The PDK used here is IHP SG13G2 with a modified .lib file: the timing, capacitance and power values were changed, while the .lef, .gds and wire RC files are unchanged. All results below are for the modified .lib, and differ from what the original PDK gives.

==> src/rtl/eth_pkg.sv <==
// eth_pkg: shared constants for the MAC transmit arbiter.
// FSM encodings, byte width, drop counter width, saturating add.
package eth_pkg;

  localparam int ETH_BYTE_W = 8;
  localparam int DROP_W     = 16;

  localparam logic [1:0] ST_IDLE  = 2'd0;
  localparam logic [1:0] ST_XFER  = 2'd1;
  localparam logic [1:0] ST_ABORT = 2'd2;
  localparam logic [1:0] ST_DRAIN = 2'd3;

  function automatic logic [DROP_W-1:0] drop_add(
    input logic [DROP_W-1:0] cnt,
    input logic [3:0]        n
  );
    logic [DROP_W:0] sum;
    sum = {1'b0, cnt} + {{(DROP_W-3){1'b0}}, n};
    return sum[DROP_W] ? '1 : sum[DROP_W-1:0];
  endfunction

endpackage

==> src/rtl/eth_rr_pick.sv <==
// eth_rr_pick: combinational round-robin picker.
// req: request vector; last: previous winner index; pick: one-hot winner.
module eth_rr_pick #(
  parameter int N_PORTS = 2,
  parameter int IW      = $clog2(N_PORTS)
) (
  input  logic [N_PORTS-1:0] req,
  input  logic [IW-1:0]      last,
  output logic [N_PORTS-1:0] pick
);

  logic [IW-1:0] idx;
  logic          found;

  // Scan upward from last+1, wrapping, first hit wins.
  always_comb begin
    pick  = '0;
    found = 1'b0;
    idx   = '0;
    for (int k = 1; k <= N_PORTS; k++) begin
      idx = IW'((int'(last) + k) % N_PORTS);
      if (!found && req[idx]) begin
        pick[idx] = 1'b1;
        found     = 1'b1;
      end
    end
  end

endmodule

==> src/rtl/eth_tx_arb.sv <==
// eth_tx_arb: frame-level round-robin arbiter onto the MAC tx stream.
// s_*: requester streams; tx_*: MAC stream; grant: owner; drop_cnt: discards.
module eth_tx_arb
  import eth_pkg::*;
#(
  parameter int N_PORTS   = 2,
  parameter int STALL_MAX = 64
) (
  input  logic                         clk_mac,
  input  logic                         rst_n,
  input  logic [N_PORTS-1:0]           s_vld,
  input  logic [ETH_BYTE_W*N_PORTS-1:0] s_dat,
  input  logic [N_PORTS-1:0]           s_sof,
  input  logic [N_PORTS-1:0]           s_eof,
  input  logic [N_PORTS-1:0]           s_err,
  output logic [N_PORTS-1:0]           s_ack,
  output logic                         tx_vld,
  output logic [ETH_BYTE_W-1:0]        tx_dat,
  output logic                         tx_sof,
  output logic                         tx_eof,
  output logic                         tx_err,
  input  logic                         tx_ack,
  output logic [N_PORTS-1:0]           grant,
  output logic [DROP_W-1:0]            drop_cnt
);

  localparam int IW = $clog2(N_PORTS);
  localparam int SW = $clog2(STALL_MAX + 1);

  logic [1:0]            state;
  logic [IW-1:0]         last;
  logic [SW-1:0]         stall;
  logic                  started;
  logic                  ab_idle;

  logic [N_PORTS-1:0]    cand;
  logic [N_PORTS-1:0]    stray;
  logic [N_PORTS-1:0]    pick;
  logic [IW-1:0]         pick_idx;
  logic [3:0]            n_stray;
  logic [N_PORTS-1:0]    ack_raw;

  logic                  g_vld;
  logic                  g_sof;
  logic                  g_eof;
  logic                  g_err;
  logic [ETH_BYTE_W-1:0] g_dat;
  logic                  restart;

  assign cand  = s_vld & s_sof;
  assign stray = s_vld & ~s_sof;

  assign g_vld = |(s_vld & grant);
  assign g_sof = |(s_sof & grant);
  assign g_eof = |(s_eof & grant);
  assign g_err = |(s_err & grant);

  // New sof from the owner after its first byte moved.
  assign restart = g_vld & g_sof & started;

  eth_rr_pick #(
    .N_PORTS (N_PORTS),
    .IW      (IW)
  ) u_pick (
    .req  (cand),
    .last (last),
    .pick (pick)
  );

  always_comb begin
    g_dat = '0;
    for (int i = 0; i < N_PORTS; i++)
      if (grant[i])
        g_dat = s_dat[ETH_BYTE_W*i +: ETH_BYTE_W];
  end

  always_comb begin
    pick_idx = '0;
    n_stray  = '0;
    for (int i = 0; i < N_PORTS; i++) begin
      if (pick[i])
        pick_idx = IW'(i);
      n_stray = n_stray + {3'b0, stray[i]};
    end
  end

  always_comb begin
    tx_vld  = 1'b0;
    tx_dat  = '0;
    tx_sof  = 1'b0;
    tx_eof  = 1'b0;
    tx_err  = 1'b0;
    ack_raw = '0;
    unique case (state)
      ST_IDLE: begin
        ack_raw = stray;
      end
      ST_XFER: begin
        tx_vld  = g_vld & ~restart;
        tx_dat  = g_dat;
        tx_sof  = g_sof;
        tx_eof  = g_eof;
        tx_err  = g_err;
        ack_raw = grant & {N_PORTS{tx_ack & ~restart}};
      end
      ST_ABORT: begin
        tx_vld = 1'b1;
        tx_eof = 1'b1;
        tx_err = 1'b1;
      end
      ST_DRAIN: begin
        ack_raw = grant;
      end
      default: ;
    endcase
  end

  // Nothing is consumed from a requester while reset is held.
  assign s_ack = ack_raw & {N_PORTS{rst_n}};

  always_ff @(posedge clk_mac) begin
    if (!rst_n) begin
      state    <= ST_IDLE;
      grant    <= '0;
      last     <= IW'(N_PORTS - 1);
      stall    <= '0;
      started  <= 1'b0;
      ab_idle  <= 1'b0;
      drop_cnt <= '0;
    end else begin
      unique case (state)
        ST_IDLE: begin
          drop_cnt <= drop_add(drop_cnt, n_stray);
          if (|cand) begin
            grant   <= pick;
            last    <= pick_idx;
            state   <= ST_XFER;
            started <= 1'b0;
            stall   <= '0;
          end
        end
        ST_XFER: begin
          if (restart) begin
            state   <= ST_ABORT;
            ab_idle <= 1'b1;
          end else if (g_vld) begin
            stall <= '0;
            if (tx_ack) begin
              started <= 1'b1;
              if (g_eof) begin
                state <= ST_IDLE;
                grant <= '0;
              end
            end
          end else if (stall == SW'(STALL_MAX - 1)) begin
            stall   <= '0;
            state   <= ST_ABORT;
            ab_idle <= 1'b0;
          end else begin
            stall <= stall + SW'(1);
          end
        end
        ST_ABORT: begin
          if (tx_ack) begin
            if (ab_idle) begin
              state <= ST_IDLE;
              grant <= '0;
            end else begin
              state <= ST_DRAIN;
            end
          end
        end
        ST_DRAIN: begin
          if (g_vld) begin
            drop_cnt <= drop_add(drop_cnt, 4'd1);
            if (g_eof) begin
              state <= ST_IDLE;
              grant <= '0;
            end
          end
        end
        default: state <= ST_IDLE;
      endcase
    end
  end

endmodule
==> config.mk <==
export PLATFORM = ihp-sg13g2
export DESIGN_NAME = eth_tx_arb
export DESIGN_NICKNAME = d
export VERILOG_FILES = /design/src/rtl/eth_pkg.sv /design/src/rtl/eth_rr_pick.sv /design/src/rtl/eth_tx_arb.sv
export SDC_FILE = /design/constraint.sdc
export NUM_CORES = 1
export LEC_CHECK = 0
export BUFFER_PORTS_ARGS = -buffer_cell sg13g2_buf_1
export CELL_PAD_IN_SITES_DETAIL_PLACEMENT = 2
export CELL_PAD_IN_SITES_GLOBAL_PLACEMENT = 2
export CORE_MARGIN = 20
export CORE_UTILIZATION = 36
export DETAILED_ROUTE_END_ITERATION = 12
export LIB_FILES = /design/modified/sg13g2_stdcell_typ_1p20V_25C.lib
export PLACE_DENSITY_LB_ADDON = 0.1
export SYNTH_ARGS = -nofsm -noshare
export SYNTH_HDL_FRONTEND = slang
export SYNTH_SLANG_ARGS = --single-unit
==> constraint.sdc <==
create_clock -name clk_mac -period 3.92 [get_ports clk_mac]
set_input_delay 0.196 -clock clk_mac [delete_from_list [all_inputs] [get_ports clk_mac]]
set_output_delay 0.196 -clock clk_mac [all_outputs]
set_load 0.01 [all_outputs]
==> ihp-sg13g2_excerpts/config.mk <==
# Some lines of ihp-sg13g2/config.mk
# A value set with ?= is a default, which the design's own settings replace.
export DONT_USE_CELLS += \
sg13g2_lgcp_1 \
sg13g2_sighold \
sg13g2_slgcp_1 \
sg13g2_dfrbp_2
export CORE_MARGIN ?= 17.5
export PLACE_DENSITY ?= 0.65
export MIN_ROUTING_LAYER    ?= Metal2
export MAX_ROUTING_LAYER    ?= Metal5
==> ihp-sg13g2_excerpts/tech.lef <==
# Some lines of ihp-sg13g2/lef/sg13g2_tech.lef
LAYER Metal1
  TYPE ROUTING ;
  DIRECTION HORIZONTAL ;
  PITCH 0.42 ;
  WIDTH 0.16 ;
END Metal1
LAYER Metal2
  TYPE ROUTING ;
  DIRECTION VERTICAL ;
  PITCH 0.48 ;
  WIDTH 0.20 ;
END Metal2
LAYER Metal3
  TYPE ROUTING ;
  DIRECTION HORIZONTAL ;
  PITCH 0.42 ;
  WIDTH 0.20 ;
END Metal3
LAYER Metal4
  TYPE ROUTING ;
  DIRECTION VERTICAL ;
  PITCH 0.48 ;
  WIDTH 0.20 ;
END Metal4
LAYER Metal5
  TYPE ROUTING ;
  DIRECTION HORIZONTAL ;
  PITCH 0.42 ;
  WIDTH 0.20 ;
END Metal5
# Some lines of ihp-sg13g2/lef/sg13g2_stdcell.lef
SITE CoreSite
  CLASS CORE ;
  SIZE 0.48 BY 3.78 ;
END CoreSite
==> ihp-sg13g2_excerpts/setRC.tcl <==
# Some lines of ihp-sg13g2/setRC.tcl
# Resistance in kohm and capacitance in pF, per um of wire. Final timing uses extracted values instead.
set_layer_rc -layer Metal2 -resistance 2.53519E-03 -capacitance 1.69121E-04
set_layer_rc -layer Metal3 -resistance 1.54329E-03 -capacitance 1.82832E-04
set_layer_rc -layer Metal4 -resistance 6.31424E-04 -capacitance 1.66454E-04
set_layer_rc -layer Metal5 -resistance 6.84051E-04 -capacitance 8.57431E-05
set_wire_rc -signal -resistance 2.07259E-03 -capacitance 1.73072E-04
set_wire_rc -clock -resistance 2.48603E-03 -capacitance 1.44812E-04
==> ihp-sg13g2_excerpts/modified/cells.lib <==
/* Modified .lib (not the original IHP SG13G2 values) */
/* An excerpt, not the whole library; the values are the modified ones that the flow read. Cells:
   for some kinds of gate, the type with the most total area after synthesis of the first run. Some
   cells of the worst setup path after synthesis of the first run are included. Some of that path's
   arcs have their delay table, with only the index points near the path's slews and loads. Where
   several tables fit an arc's edges, the slowest sets its delay; tables that set no delay on this
   path are left out. Further tables are examples, with their first few index points only.
   Everything else is left out. */
/* /design/modified/sg13g2_stdcell_typ_1p20V_25C.lib (modified) */
library (sg13g2_stdcell_typ_1p20V_25C) {
  delay_model : table_lookup;
  capacitive_load_unit (1,pf);
  leakage_power_unit : "1pW";
  time_unit : "1ns";
  voltage_unit : "1V";
  input_threshold_pct_fall : 50;
  input_threshold_pct_rise : 50;
  nom_voltage : 1.2;
  output_threshold_pct_fall : 50;
  output_threshold_pct_rise : 50;
  slew_lower_threshold_pct_fall : 20;
  slew_lower_threshold_pct_rise : 20;
  slew_upper_threshold_pct_fall : 80;
  slew_upper_threshold_pct_rise : 80;
  power_lut_template (POWER_7x7ds1) {
    variable_1 : input_transition_time;
    variable_2 : total_output_net_capacitance;
  }
  lu_table_template (TIMING_DELAY_7x7ds1) {
    variable_1 : input_net_transition;
    variable_2 : total_output_net_capacitance;
  }
  power_lut_template (passive_POWER_7x1ds1) {
    variable_1 : input_transition_time;
  }
  cell (sg13g2_a21o_1) {
    area : 12.7008;
    pin (X) {
      direction : "output";
      function : "((A1*A2)+B1)";
      max_capacitance : 0.3;
      timing () {
        related_pin : "A2";
        timing_sense : positive_unate;
        timing_type : combinational;
        when : "!B1";
        cell_rise (TIMING_DELAY_7x7ds1) {
          index_1 ("0.174, 0.3294, 0.6408");
          index_2 ("0.001, 0.0234, 0.039");
          values ( \
            "0.27439, 0.413555, 0.498426", \
            "0.345026, 0.487993, 0.572853", \
            "0.447905, 0.600799, 0.686279" \
          );
        }
      }
    }
    pin (A1) {
      direction : "input";
      capacitance : 0.00285346;
    }
    pin (A2) {
      direction : "input";
      capacitance : 0.00294771;
    }
    pin (B1) {
      direction : "input";
      capacitance : 0.00276321;
    }
  }
  cell (sg13g2_a21oi_1) {
    area : 9.072;
    cell_leakage_power : 103.029;
    pin (Y) {
      direction : "output";
      function : "!((A1*A2)+B1)";
      max_capacitance : 0.3;
      internal_power () {
        related_pin : "B1";
        rise_power (POWER_7x7ds1) {
          index_1 ("0.0186, 0.0966, 0.174");
          index_2 ("0.001, 0.0234");
          values ( \
            "0.00416703, 0.00499845", \
            "0.00405658, 0.00453602", \
            "0.00434273, 0.00439378" \
          );
        }
      }
    }
    pin (A1) {
      direction : "input";
      capacitance : 0.00316462;
    }
    pin (A2) {
      direction : "input";
      capacitance : 0.00320196;
    }
    pin (B1) {
      direction : "input";
      capacitance : 0.0030222;
    }
  }
  cell (sg13g2_a221oi_1) {
    area : 14.5152;
    pin (Y) {
      direction : "output";
      function : "!((A1*A2)+(B1*B2)+C1)";
      max_capacitance : 0.3;
      timing () {
        related_pin : "A2";
        timing_sense : negative_unate;
        timing_type : combinational;
        when : "(A1 * B1 * !B2 * !C1)";
        cell_rise (TIMING_DELAY_7x7ds1) {
          index_1 ("0.0186, 0.0966");
          index_2 ("0.001, 0.0234, 0.039");
          values ( \
            "0.228939, 0.614278, 0.879132", \
            "0.287354, 0.67512, 0.940373" \
          );
        }
      }
    }
    pin (A1) {
      direction : "input";
      capacitance : 0.00311488;
    }
    pin (A2) {
      direction : "input";
      capacitance : 0.00315259;
    }
    pin (B1) {
      direction : "input";
      capacitance : 0.00307076;
    }
    pin (B2) {
      direction : "input";
      capacitance : 0.00317162;
    }
    pin (C1) {
      direction : "input";
      capacitance : 0.0029987;
    }
  }
  cell (sg13g2_a22oi_1) {
    area : 10.8486;
    pin (Y) {
      direction : "output";
      function : "!((A1*A2)+(B1*B2))";
      max_capacitance : 0.3;
      timing () {
        related_pin : "A1";
        timing_sense : negative_unate;
        timing_type : combinational;
        when : "(A2 * B1)";
        cell_fall (TIMING_DELAY_7x7ds1) {
          index_1 ("0.0966, 0.174");
          index_2 ("0.001, 0.0234");
          values ( \
            "0.146846, 0.350698", \
            "0.186181, 0.4229" \
          );
        }
      }
    }
    pin (A1) {
      direction : "input";
      capacitance : 0.00325879;
    }
    pin (A2) {
      direction : "input";
      capacitance : 0.00325047;
    }
    pin (B1) {
      direction : "input";
      capacitance : 0.00318976;
    }
    pin (B2) {
      direction : "input";
      capacitance : 0.00316616;
    }
  }
  cell (sg13g2_and2_1) {
    area : 9.072;
    cell_leakage_power : 163.756;
    pin (X) {
      direction : "output";
      function : "(A*B)";
      max_capacitance : 0.3;
      timing () {
        related_pin : "A";
        timing_sense : positive_unate;
        timing_type : combinational;
        cell_rise (TIMING_DELAY_7x7ds1) {
          index_1 ("0.0186, 0.0966");
          index_2 ("0.001, 0.0234");
          values ( \
            "0.078231, 0.159397", \
            "0.116215, 0.198529" \
          );
        }
      }
    }
    pin (A) {
      direction : "input";
      capacitance : 0.00289852;
    }
    pin (B) {
      direction : "input";
      capacitance : 0.00289118;
    }
  }
  cell (sg13g2_buf_8) {
    area : 23.5872;
    cell_leakage_power : 817.374;
    pin (X) {
      direction : "output";
      function : "A";
      max_capacitance : 2.4;
      timing () {
        related_pin : "A";
        timing_sense : positive_unate;
        timing_type : combinational;
        cell_fall (TIMING_DELAY_7x7ds1) {
          index_1 ("0.174, 0.3294");
          index_2 ("0.001, 0.1872, 0.312");
          values ( \
            "0.163667, 0.253949, 0.300838", \
            "0.210483, 0.307167, 0.354135" \
          );
        }
      }
    }
    pin (A) {
      direction : "input";
      capacitance : 0.00805183;
    }
  }
  cell (sg13g2_dfrbpq_1) {
    area : 48.9888;
    cell_leakage_power : 301.204;
    pin (Q) {
      direction : "output";
      function : "IQ";
      max_capacitance : 0.3;
      timing () {
        related_pin : "CLK";
        timing_sense : non_unate;
        timing_type : rising_edge;
        cell_rise (TIMING_DELAY_7x7ds1) {
          index_1 ("0.0186, 0.0966");
          index_2 ("0.0234, 0.039");
          values ( \
            "0.279161, 0.333739", \
            "0.327225, 0.381949" \
          );
        }
      }
    }
    pin (CLK) {
      direction : "input";
      capacitance : 0.00252041;
      internal_power () {
        rise_power (passive_POWER_7x1ds1) {
          index_1 ("0.0186, 0.0966, 0.174");
          values ( \
            "0.0159074, 0.0153511, 0.0153891" \
          );
        }
      }
    }
    pin (D) {
      direction : "input";
      capacitance : 0.00129185;
    }
    pin (RESET_B) {
      direction : "input";
      capacitance : 0.00462886;
    }
    ff (IQ,IQN) {
      clear : "RESET_B'";
      clocked_on : "CLK";
      next_state : "D";
    }
  }
  cell (sg13g2_inv_1) {
    area : 5.4432;
    cell_leakage_power : 74.9738;
    pin (Y) {
      direction : "output";
      function : "!(A)";
      max_capacitance : 0.3;
      timing () {
        related_pin : "A";
        timing_sense : negative_unate;
        timing_type : combinational;
        cell_rise (TIMING_DELAY_7x7ds1) {
          index_1 ("0.0186, 0.0966, 0.174");
          index_2 ("0.001, 0.0234");
          values ( \
            "0.0215929, 0.0891417", \
            "0.0418251, 0.133748", \
            "0.0519323, 0.169082" \
          );
        }
      }
    }
    pin (A) {
      direction : "input";
      capacitance : 0.00324022;
    }
  }
  cell (sg13g2_mux2_1) {
    area : 18.144;
    cell_leakage_power : 177.364;
    pin (X) {
      direction : "output";
      function : "(!S*A0)+(S*A1)";
      max_capacitance : 0.3;
      timing () {
        related_pin : "A0";
        timing_sense : positive_unate;
        timing_type : combinational;
        cell_rise (TIMING_DELAY_7x7ds1) {
          index_1 ("0.0186, 0.0966");
          index_2 ("0.001, 0.0234");
          values ( \
            "0.0855388, 0.162", \
            "0.12399, 0.200812" \
          );
        }
      }
    }
    pin (A0) {
      direction : "input";
      capacitance : 0.00228005;
    }
    pin (A1) {
      direction : "input";
      capacitance : 0.00236538;
    }
    pin (S) {
      direction : "input";
      capacitance : 0.00414125;
    }
  }
  cell (sg13g2_nand2_1) {
    area : 7.2576;
    cell_leakage_power : 94.2449;
    pin (Y) {
      direction : "output";
      function : "!(A*B)";
      max_capacitance : 0.3;
      timing () {
        related_pin : "A";
        timing_sense : negative_unate;
        timing_type : combinational;
        cell_rise (TIMING_DELAY_7x7ds1) {
          index_1 ("0.0186, 0.0966, 0.174");
          index_2 ("0.001, 0.0234, 0.039");
          values ( \
            "0.0295334, 0.112918, 0.169125", \
            "0.0568173, 0.168367, 0.226578", \
            "0.0704331, 0.2123, 0.277464" \
          );
        }
      }
    }
    pin (A) {
      direction : "input";
      capacitance : 0.00236646;
    }
    pin (B) {
      direction : "input";
      capacitance : 0.00244206;
    }
  }
  cell (sg13g2_nor2_1) {
    area : 7.2576;
    cell_leakage_power : 106.971;
    pin (Y) {
      direction : "output";
      function : "!(A+B)";
      max_capacitance : 0.3;
    }
    pin (A) {
      direction : "input";
      capacitance : 0.00349678;
    }
    pin (B) {
      direction : "input";
      capacitance : 0.00335692;
    }
  }
  cell (sg13g2_nor2_2) {
    area : 10.8864;
    pin (Y) {
      direction : "output";
      function : "!(A+B)";
      max_capacitance : 0.3;
      timing () {
        related_pin : "A";
        timing_sense : negative_unate;
        timing_type : combinational;
        cell_rise (TIMING_DELAY_7x7ds1) {
          index_1 ("0.0186, 0.0966");
          index_2 ("0.001, 0.0234, 0.039");
          values ( \
            "0.0681527, 0.183731, 0.262199", \
            "0.10852, 0.236834, 0.316678" \
          );
        }
      }
    }
    pin (A) {
      direction : "input";
      capacitance : 0.00667382;
    }
    pin (B) {
      direction : "input";
      capacitance : 0.00644497;
    }
  }
  cell (sg13g2_o21ai_1) {
    area : 9.072;
    cell_leakage_power : 103.845;
    pin (Y) {
      direction : "output";
      function : "!((A1+A2)*B1)";
      max_capacitance : 0.3;
      timing () {
        related_pin : "A2";
        timing_sense : negative_unate;
        timing_type : combinational;
        cell_fall (TIMING_DELAY_7x7ds1) {
          index_1 ("0.0966, 0.174, 0.3294");
          index_2 ("0.001, 0.0234, 0.039");
          values ( \
            "0.0650682, 0.175491, 0.243107", \
            "0.0782822, 0.205558, 0.27638", \
            "0.0939139, 0.253977, 0.333326" \
          );
        }
      }
      internal_power () {
        related_pin : "B1";
        rise_power (POWER_7x7ds1) {
          index_1 ("0.0186, 0.0966, 0.174");
          index_2 ("0.001, 0.0234");
          values ( \
            "0.0025029, 0.00326191", \
            "0.00227624, 0.00291308", \
            "0.00249538, 0.00269929" \
          );
        }
      }
    }
    pin (A1) {
      direction : "input";
      capacitance : 0.00293325;
    }
    pin (A2) {
      direction : "input";
      capacitance : 0.00290632;
    }
    pin (B1) {
      direction : "input";
      capacitance : 0.00279238;
    }
  }
  cell (sg13g2_or2_1) {
    area : 9.072;
    cell_leakage_power : 122.938;
    pin (X) {
      direction : "output";
      function : "(A+B)";
      max_capacitance : 0.3;
      timing () {
        related_pin : "A";
        timing_sense : positive_unate;
        timing_type : combinational;
        cell_rise (TIMING_DELAY_7x7ds1) {
          index_1 ("0.0186, 0.0966");
          index_2 ("0.001, 0.0234, 0.039");
          values ( \
            "0.0738404, 0.160267, 0.217164", \
            "0.122525, 0.209637, 0.266603" \
          );
        }
      }
    }
    pin (A) {
      direction : "input";
      capacitance : 0.00269094;
    }
    pin (B) {
      direction : "input";
      capacitance : 0.00250386;
    }
  }
  cell (sg13g2_tiehi) {
    area : 7.2576;
    cell_leakage_power : 56.3241;
    pin (L_HI) {
      direction : "output";
      function : "1";
    }
  }
  cell (sg13g2_xnor2_1) {
    area : 14.5152;
    cell_leakage_power : 196.715;
    pin (Y) {
      direction : "output";
      function : "!(A^B)";
      max_capacitance : 0.3;
      timing () {
        related_pin : "A";
        timing_sense : non_unate;
        timing_type : combinational;
        cell_rise (TIMING_DELAY_7x7ds1) {
          index_1 ("0.0186, 0.0966, 0.174");
          index_2 ("0.001, 0.0234");
          values ( \
            "0.0745227, 0.255389", \
            "0.112255, 0.299459", \
            "0.135695, 0.337523" \
          );
        }
      }
    }
    pin (A) {
      direction : "input";
      capacitance : 0.00455365;
    }
    pin (B) {
      direction : "input";
      capacitance : 0.00412153;
    }
  }
}
# results with the modified .lib
The excerpt's cells in the synthesized netlist of the first run
Cells by type
  dfrbpq_1: count 30, area of all instances 1469.7 sq um
  o21ai_1: count 44, area of all instances 399.2 sq um
  a21oi_1: count 26, area of all instances 235.9 sq um
  nand2_1: count 27, area of all instances 196.0 sq um
  a22oi_1: count 15, area of all instances 162.7 sq um
  nor2_1: count 21, area of all instances 152.4 sq um
  and2_1: count 14, area of all instances 127.0 sq um
  or2_1: count 10, area of all instances 90.7 sq um
  a21o_1: count 7, area of all instances 88.9 sq um
  buf_8: count 3, area of all instances 70.8 sq um
  inv_1: count 13, area of all instances 70.8 sq um
  a221oi_1: count 4, area of all instances 58.1 sq um
  xnor2_1: count 3, area of all instances 43.5 sq um
  mux2_1: count 2, area of all instances 36.3 sq um
  nor2_2: count 3, area of all instances 32.7 sq um
  tiehi: count 1, area of all instances 7.3 sq um
  other types (13): count 83, area of all instances 821.9 sq um
  all cells: count 306, area of all instances 4063.7 sq um

Cell delays on the worst setup path before layout of the first run
OpenSTA, ideal clock, no wires.
Start of the path
  path type: reg2reg
  clock arrival at the launching flip-flop: 0.0000 ns
Arc by arc
  dfrbpq_1: pins CLK -> Q, edge in and out rise -> rise, input transition 0.0000 ns, load 0.0304 pF, cell delay 0.2921 ns
  a22oi_1: pins A1 -> Y, edge in and out rise -> fall, input transition 0.1652 ns, load 0.0161 pF, cell delay 0.3384 ns
  buf_8: pins A -> X, edge in and out fall -> fall, input transition 0.2642 ns, load 0.0353 pF, cell delay 0.2081 ns
  nor2_2: pins A -> Y, edge in and out fall -> rise, input transition 0.0509 ns, load 0.0094 pF, cell delay 0.1304 ns
  o21ai_1: pins A2 -> Y, edge in and out rise -> fall, input transition 0.1270 ns, load 0.0031 pF, cell delay 0.0812 ns
  a221oi_1: pins A2 -> Y, edge in and out fall -> rise, input transition 0.0737 ns, load 0.0030 pF, cell delay 0.3046 ns
  a21o_1: pins A2 -> X, edge in and out rise -> rise, input transition 0.2084 ns, load 0.0013 pF, cell delay 0.2918 ns
At the end point
  arrival: 1.6467 ns
  required time: 3.7596 ns
  slack: 2.1129 ns

# results with the modified .lib
==> results by group, run 1 <==
Floorplan
  – Initial Util: 0.375
  – # IOs: 59
  – # Taps: 0
  – Site row count: 27
  – Die width: 146 µm
  – Die height: 146 µm
  – Die area: 0.0214 mm²
  – Core ar.: 0.0108 mm²

Detailed routing
  – DR pass1 iterations: 5
  – Final wirelength: 11400 µm
  – DR vias/cell: 5.98
  – DR WL/cell: 28.3 µm
  – DRC: 0
  – Iter 0 DRT Violations: 134
  – Vias: 2421
  – Antenna-violating nets left: 0

Clock network
  – Post-CTS setup buffers: 0
  – # hold bufs at CTS: 0
  – H-tree levels: 3
  – CTS Sinks: 30
  – Post-cts resize count: 0
  – Num CTS Buffers: 9
  – Clock Pin Slew Worst Setup and Hold Paths: 0.05 ns
  – CTS Buffer Depth: 2
  – CTS root buf: buf_4
  – Skew-Pair Late Insertion Delay: 0.30 ns
  – CTS tree: built

Yosys
  – Mean Syn Cell Area: 13.3 µm²
  – Cell taking the most area after synthesis: dfrbpq_1
  – Largest family of logic cells by synthesized area: simple AND/OR/NAND/NOR gates
  – Cells after Synth: 306
  – Top-area cell type share of the netlist area: 0.362
  – Post-synthesis mux area share: 0.00893
  – Seq cells post-synth: 30
  – Post-synthesis cell type count: 29
  – XOR/XNOR share of the synthesized area: 0.0107
  – Compound-Gate Fraction of Synth Area: 0.243
  – Post-Syn Area: 0.00406 mm²
  – Synth warn: 1
  – Ys flop type: dfrbpq_1
  – Post-synth top cells: o21ai_1, dfrbpq_1, nand2_1, a21oi_1, nor2_1
  – Simple-Gate Fraction of Synth Area: 0.318
  – Sequential area share after synthesis: 0.362
  – Most frequent cell after synthesis: o21ai_1
  – Synth area leaders: dfrbpq_1, o21ai_1, a21oi_1

Timing
  – Rel. slew slack: 0.761
  – Fin Hold WS: 0.275 ns
  – RSZ-0062 raised after global routing: false
  – Final cycle utilization of the critical path: 0.626
  – Actual slew at the worst max-slew pin: 0.600 ns
  – Max Clock Freq: between 0.4 and 0.5 GHz
  – Tmin final: 2.45 ns
  – Max-fanout violation count: 0
  – Fin. Hold Viols: 0
  – Setup Viol. Count Final: 0
  – Final TNS setup: 0 ns
  – Max-slew violation count: 0
  – Max Clock Skew: 0.00546 ns

Global routing
  – Vias in the first global route: approximately 2.6k
  – Initial antenna violation count: 0
  – Largest net degree at the start of global routing: 9
  – Global route overflow: 0
  – First-pass GRT wire length: roughly 18000 µm
  – Gr usage total: 0.0742

Pwr
  – PnR Total Power: 1240 µW
  – VDD IR-drop max: 1930 µV
  – Static Leak: ~0.36 µW
  – Pwr Density: 258 mW/mm²

Worst setup path
  – CP Capture Type: primary output
  – FF-to-FF path depth: 6
  – Worst EP arrival: 2.26 ns
  – Flop2flop setup slack: 1.53 ns
  – Crit Path Category: reg2out
  – Critical-path maximum fanout: 8
  – Critical path required time: between 3 and 4 ns
  – Setup crit start kind: register

Hold path
  – Worst Hold Path Cells: 3
  – HP Class: in2reg

Outcome
  – Status: complete, no violations

Finish
  – Share of post-route cells with drive strength above 1: 0.0420
  – Fin nets: ~430
  – Layout area overhead: 18.0%
  – Diodes inserted: 0

Place
  – Port bufs: 58
  – Estimated wirelength of the detail-placed design: 9200 µm
  – Gpl congestion: 0.554

Flow run
  – Max-Cap Viols: 0
## critical path, stage by stage, from the launching register on
cell	delay, ns
dfrbpq_1	0.31
a22oi_1	0.51
buf_1	0.36
o21ai_1	0.12
a21oi_1	0.27
nand2_1	0.15
o21ai_1	0.06
buf_1	0.16
## cell usage in the layout, fill, tap and decap left out
master	n
inv_1	13
nor2_1	21
or2_1	10
a21oi_2	2
nor2_2	3
nand4_1	12
nand3b_1	3
a22oi_1	15
dfrbpq_1	30
and3_1	7
a221oi_1	4
a21oi_1	26
buf_2	2
nand3_1	12
a21o_1	7
o21ai_1	44
buf_1	73
and4_1	1
and2_1	14
or3_1	1
nand2_1	27
buf_4	9
nand2b_1	15
xnor2_1	3
nor2b_1	7
a21o_2	1
nor3_1	11
tiehi	30
mux2_1	2
## per-stage QoR
step                      cell area [µm²]  std cells  worst slack [ns]   util
final                                4800        405              1.47  0.443
after global routing                 4800        405              1.14  0.443
after CTS                            4800        405              1.40  0.443
after detailed placement             4650        394              1.57  0.429
after global placement               4650        394              1.66  0.429
after floorplan                      4270        335              2.11      -
## registers in the layout, summed over array words and instances (netlist names)
register / cells
grant: 2
drop_cnt: 16
started: 1
state: 2
stall: 7
ab_idle: 1
last: 1
## per-layer routing
layer,vias up,wire length (µm),share of wire,global-route usage
Metal1,1278,-,-,-
Metal2,1124,5930,0.52,0.180
Metal3,19,5370,0.47,0.123
Metal4,0,148,0.013,0
Metal5,-,0,0,0
## area by class of cell
| type | count | area, µm² |
|---|---|---|
| Clock buffer | 11 | 149 |
| Sequential cell | 30 | 1470 |
| Multi-Input combinational cell | 248 | 2360 |
| Fill cell | 796 | 6030 |
| Inverter | 13 | 70.8 |
| Tie cell | 30 | 218 |
| Timing Repair Buffer | 73 | 530 |
## final timing paths
check                           endpoint      from
worst max-delay path            s_ack[0]  grant[0]
worst min-delay path            grant[0]  s_vld[0]
worst max register to register  state[0]  grant[0]
worst min register to register  stall[6]  stall[6]
## cells by family (layout without fill, tap and decap cells)
family | count (synthesis) | count (layout)
buf+inv | 27 | 97
compound gates | 99 | 99
mux | 2 | 2
simple gates | 144 | 144
flops | 30 | 30
other cells | 1 | 30
xor+xnor | 3 | 3
## where the power goes
| part | total, µW | internal (µW) | switching (µW) |
|---|---|---|---|
| clock network | 169 | 95.8 | 72.8 |
| registers | 708 | 676 | 31.7 |
| logic | 362 | 154 | 208 |
(Power assumes the default switching activity.)
==> run 2: changes to the inputs <==
Settings changed: ABC_AREA from default to 1, CORE_UTILIZATION 36 to 32.
Clock period 3.92 ns to 2.55 ns, I/O delays scaled along.
# results with the modified .lib
==> run 2 against run 1 <==
- non-clock buffer count grew 1
- sequential share of layout area is 4.9 points lower
- worst setup slack got worse by 1.1 ns
- first-iteration DRC count fell by 17%
- wire length rose by 13%
- via count up 20%
- area after synthesis grew 24%
- critical endpoint is now drop_cnt[5]
==> results by group, run 2 <==
Outcome
  – Status: complete, no violations (unchanged)

Yosys
  – Largest family of logic cells by synthesized area: simple AND/OR/NAND/NOR gates (unchanged)
  – Synth warn: 1 (unchanged)
  – Post-synthesis mux area share: 0 (was 0.00893)
  – Cells after Synth: 484 (was 306)
  – Top-area cell type share of the netlist area: 0.293 (was 0.362)
  – Ys flop type: dfrbpq_1 (unchanged)
  – Post-synth top cells: nand2_1, inv_1, o21ai_1, nand3_1, dfrbpq_1 (was o21ai_1, dfrbpq_1, nand2_1, a21oi_1, nor2_1)
  – Compound-Gate Fraction of Synth Area: 0.162 (was 0.243)
  – Cell taking the most area after synthesis: dfrbpq_1 (unchanged)
  – Simple-Gate Fraction of Synth Area: 0.341 (was 0.318)
  – Mean Syn Cell Area: 10.4 µm² (was 13.3 µm²)
  – Post-Syn Area: 0.00502 mm² (was 0.00406 mm²)
  – XOR/XNOR share of the synthesized area: 0.00867 (was 0.0107)
  – Post-synthesis cell type count: 22 (was 29)
  – Most frequent cell after synthesis: nand2_1 (was o21ai_1)
  – Sequential area share after synthesis: 0.293 (was 0.362)
  – Seq cells post-synth: 30 (unchanged)
  – Synth area leaders: dfrbpq_1, nand2_1, o21ai_1 (was dfrbpq_1, o21ai_1, a21oi_1)

Floorplan
  – Die height: 165 µm (was 146 µm)
  – Die width: 165 µm (was 146 µm)
  – # Taps: 0 (unchanged)
  – Die area: 0.0273 mm² (was 0.0214 mm²)
  – # IOs: 59 (unchanged)
  – Core ar.: 0.0151 mm² (was 0.0108 mm²)
  – Initial Util: 0.333 (was 0.375)
  – Site row count: 32 (was 27)

Hold path
  – Worst Hold Path Cells: 3 (unchanged)
  – HP Class: in2reg (unchanged)

Clock network
  – Clock Pin Slew Worst Setup and Hold Paths: 0.06 ns (was 0.05 ns)
  – Post-cts resize count: 0 (unchanged)
  – CTS Buffer Depth: 2 (unchanged)
  – CTS Sinks: 30 (unchanged)
  – Num CTS Buffers: 9 (unchanged)
  – # hold bufs at CTS: 0 (unchanged)
  – Post-CTS setup buffers: 0 (unchanged)
  – H-tree levels: 3 (unchanged)
  – CTS tree: built (unchanged)
  – CTS root buf: buf_4 (unchanged)
  – Skew-Pair Late Insertion Delay: 0.31 ns (was 0.30 ns)

Detailed routing
  – Vias: 2907 (was 2421)
  – DR pass1 iterations: 4 (was 5)
  – DR vias/cell: 5.00 (was 5.98)
  – Iter 0 DRT Violations: 111 (was 134)
  – Final wirelength: 12900 µm (was 11400 µm)
  – DR WL/cell: 22.2 µm (was 28.3 µm)
  – DRC: 0 (unchanged)
  – Antenna-violating nets left: 0 (unchanged)

Finish
  – Fin nets: 608 (was 432)
  – Most common cell after layout, fill and taps aside: nand2_1 (was buf_1)
  – Commonest non-fill, non-tap cells in the layout: nand2_1, inv_1, o21ai_1, buf_1, nand3_1 (was buf_1, o21ai_1, dfrbpq_1, tiehi, nand2_1)
  – FF+latch area: 0.00147 mm² (unchanged)
  – Final core occ: 0.378 (was 0.443)
  – Layout area overhead: 13.7% (was 18.0%)
  – Max reg flops: 16 (unchanged)
  – Share of post-route cells with drive strength above 1: 0.0706 (was 0.0420)
  – Top Registers: drop_cnt x16, stall x7 (unchanged)
  – FILL cells: 1174 (was 796)
  – Area of the multi-input gates: 0.00257 mm² (was 0.00236 mm²)
  – Most flops, register: drop_cnt (unchanged)
  – Diodes inserted: 0 (unchanged)

Timing
  – RSZ-0062 raised after global routing: false (unchanged)
  – Fin Hold WS: 0.135 ns (was 0.275 ns)
  – Max Clock Skew: 0.0152 ns (was 0.00546 ns)
  – Tmin final: 2.22 ns
  – Rel. slew slack: 0.849 (was 0.761)
  – Setup Viol. Count Final: 0 (unchanged)
  – Actual slew at the worst max-slew pin: 0.380 ns (was 0.600 ns)
  – Final cycle utilization of the critical path: 0.872
  – Fin. Hold Viols: 0 (unchanged)
  – Max Clock Freq: 0.450 GHz
  – Max-fanout violation count: 0 (unchanged)
  – Max-slew violation count: 0 (unchanged)
  – Final TNS setup: 0 ns (unchanged)

Pwr
  – Static Leak: 0.559 µW (was 0.361 µW)
  – Share of power burned in registers: 0.493 (was 0.571)
  – Pwr Density: 382 mW/mm² (was 258 mW/mm²)
  – Combinational Power Share: 0.379 (was 0.292)
  – Pint: 1540 µW (was 926 µW)
  – Psw: 647 µW (was 313 µW)
  – VDD IR-drop max: 11800 µV (was 1930 µV)
  – Clk pwr share: 0.128 (was 0.136)
  – Switching Fraction: 0.296 (was 0.252)

Place
  – Port bufs: 58 (unchanged)
  – Estimated wirelength of the detail-placed design: 10500 µm (was 9200 µm)
  – Gpl congestion: 0.476 (was 0.554)

Worst setup path
  – Setup crit start kind: register (unchanged)
  – Worst EP arrival: 2.39 ns (was 2.26 ns)
  – FF-to-FF path depth: 13 (was 6)
  – Critical path required time: 2.72 ns (was 3.72 ns)
  – Most used cell, CP: o21ai_1
  – Worst path cell trace: nand2_1 > inv_1 > nand2_2 > nor2_1 > nand3_1 > o21ai_1 > buf_1 > inv_8 > o21ai_1 > nand2_1 > o21ai_1 > nand2_2 > inv_2 (was a22oi_1 > buf_1 > o21ai_1 > a21oi_1 > nand2_1 > o21ai_1 > buf_1)
  – Delay of the slowest critical-path stage: 0.37 ns (was 0.51 ns)
  – Crit Path Category: reg2reg (was reg2out)
  – Flop2flop setup slack: 0.33 ns (was 1.53 ns)
  – CP Capture Type: register (was primary output)
  – Crit path max-delay cell type: buf_1 (was a22oi_1)
  – Critical-path maximum fanout: 8 (unchanged)

Global routing
  – Vias in the first global route: 3258 (was 2644)
  – Global route overflow: 0 (unchanged)
  – Largest net degree at the start of global routing: 9 (unchanged)
  – First-pass GRT wire length: 20800 µm (was 18000 µm)
  – Global route hottest layer: Metal2 (unchanged)
  – Initial antenna violation count: 0 (unchanged)
  – Metal3 global-route usage: 0.107 (was 0.123)
  – GRT Metal4 Usage: 0 (unchanged)
  – GR Util Metal2: 0.168 (was 0.180)
  – Gr usage total: 0.0669 (was 0.0742)

Flow run
  – Max-Cap Viols: 0 (unchanged)
run 2: cells by family after synthesis:
| kind of cell | after synthesis |
|---|---|
| flops | 30 |
| compound gates | 87 |
| simple gates | 210 |
| other cells | 1 |
| buf+inv | 153 |
| xor+xnor | 3 |
run 2: final timing paths:
check,to,from
setup reg to reg,drop_cnt[5],drop_cnt[12]
setup / recovery,drop_cnt[5],drop_cnt[12]
hold / removal,drop_cnt[10],rst_n
hold reg to reg,stall[6],stall[6]
run 2: critical path: cells and delay by family (launching register included):
family / cells / cell delay [ns]
and+or+nand+nor: 6 / 0.86
buffers and inverters: 4 / 0.57
AOI/OAI and AO/OA: 3 / 0.35
DFF: 1 / 0.32
run 2: layer usage:
metal,routed length [µm],part of all wire
Metal2,7200,0.56
Metal5,0,0
Metal4,68,0.0053
Metal3,5660,0.44
run 2: per-stage QoR:
stage	setup slack [ns]	area, µm²	power, µW	cells
after floorplan	0.786	5230	1740	513
after global placement	0.373	5560	1910	570
after detailed placement	0.335	5560	1930	570
after CTS	0.282	5710	2210	581
after global routing	0.0196	5710	2340	581
final	0.326	5710	2180	581
run 2: power groups by stage:
stage          sequential, µW  combinational, µW  clock [µW]
2_1_floorplan            1080                662           0
3_3_place_gp             1090                817           0
3_5_place_dp             1090                836           0
4_1_cts                  1080                845         287
5_1_grt                  1080                950         307
6_report                 1080                827         279
run 2: area by class of cell:
cell class                 count  share of cell area
clock buffer                  11              0.0261
inverter                     136               0.134
multi-input combinational    300               0.451
sequential                    30               0.257
tie                           30              0.0381
timing repair buffer          74              0.0941
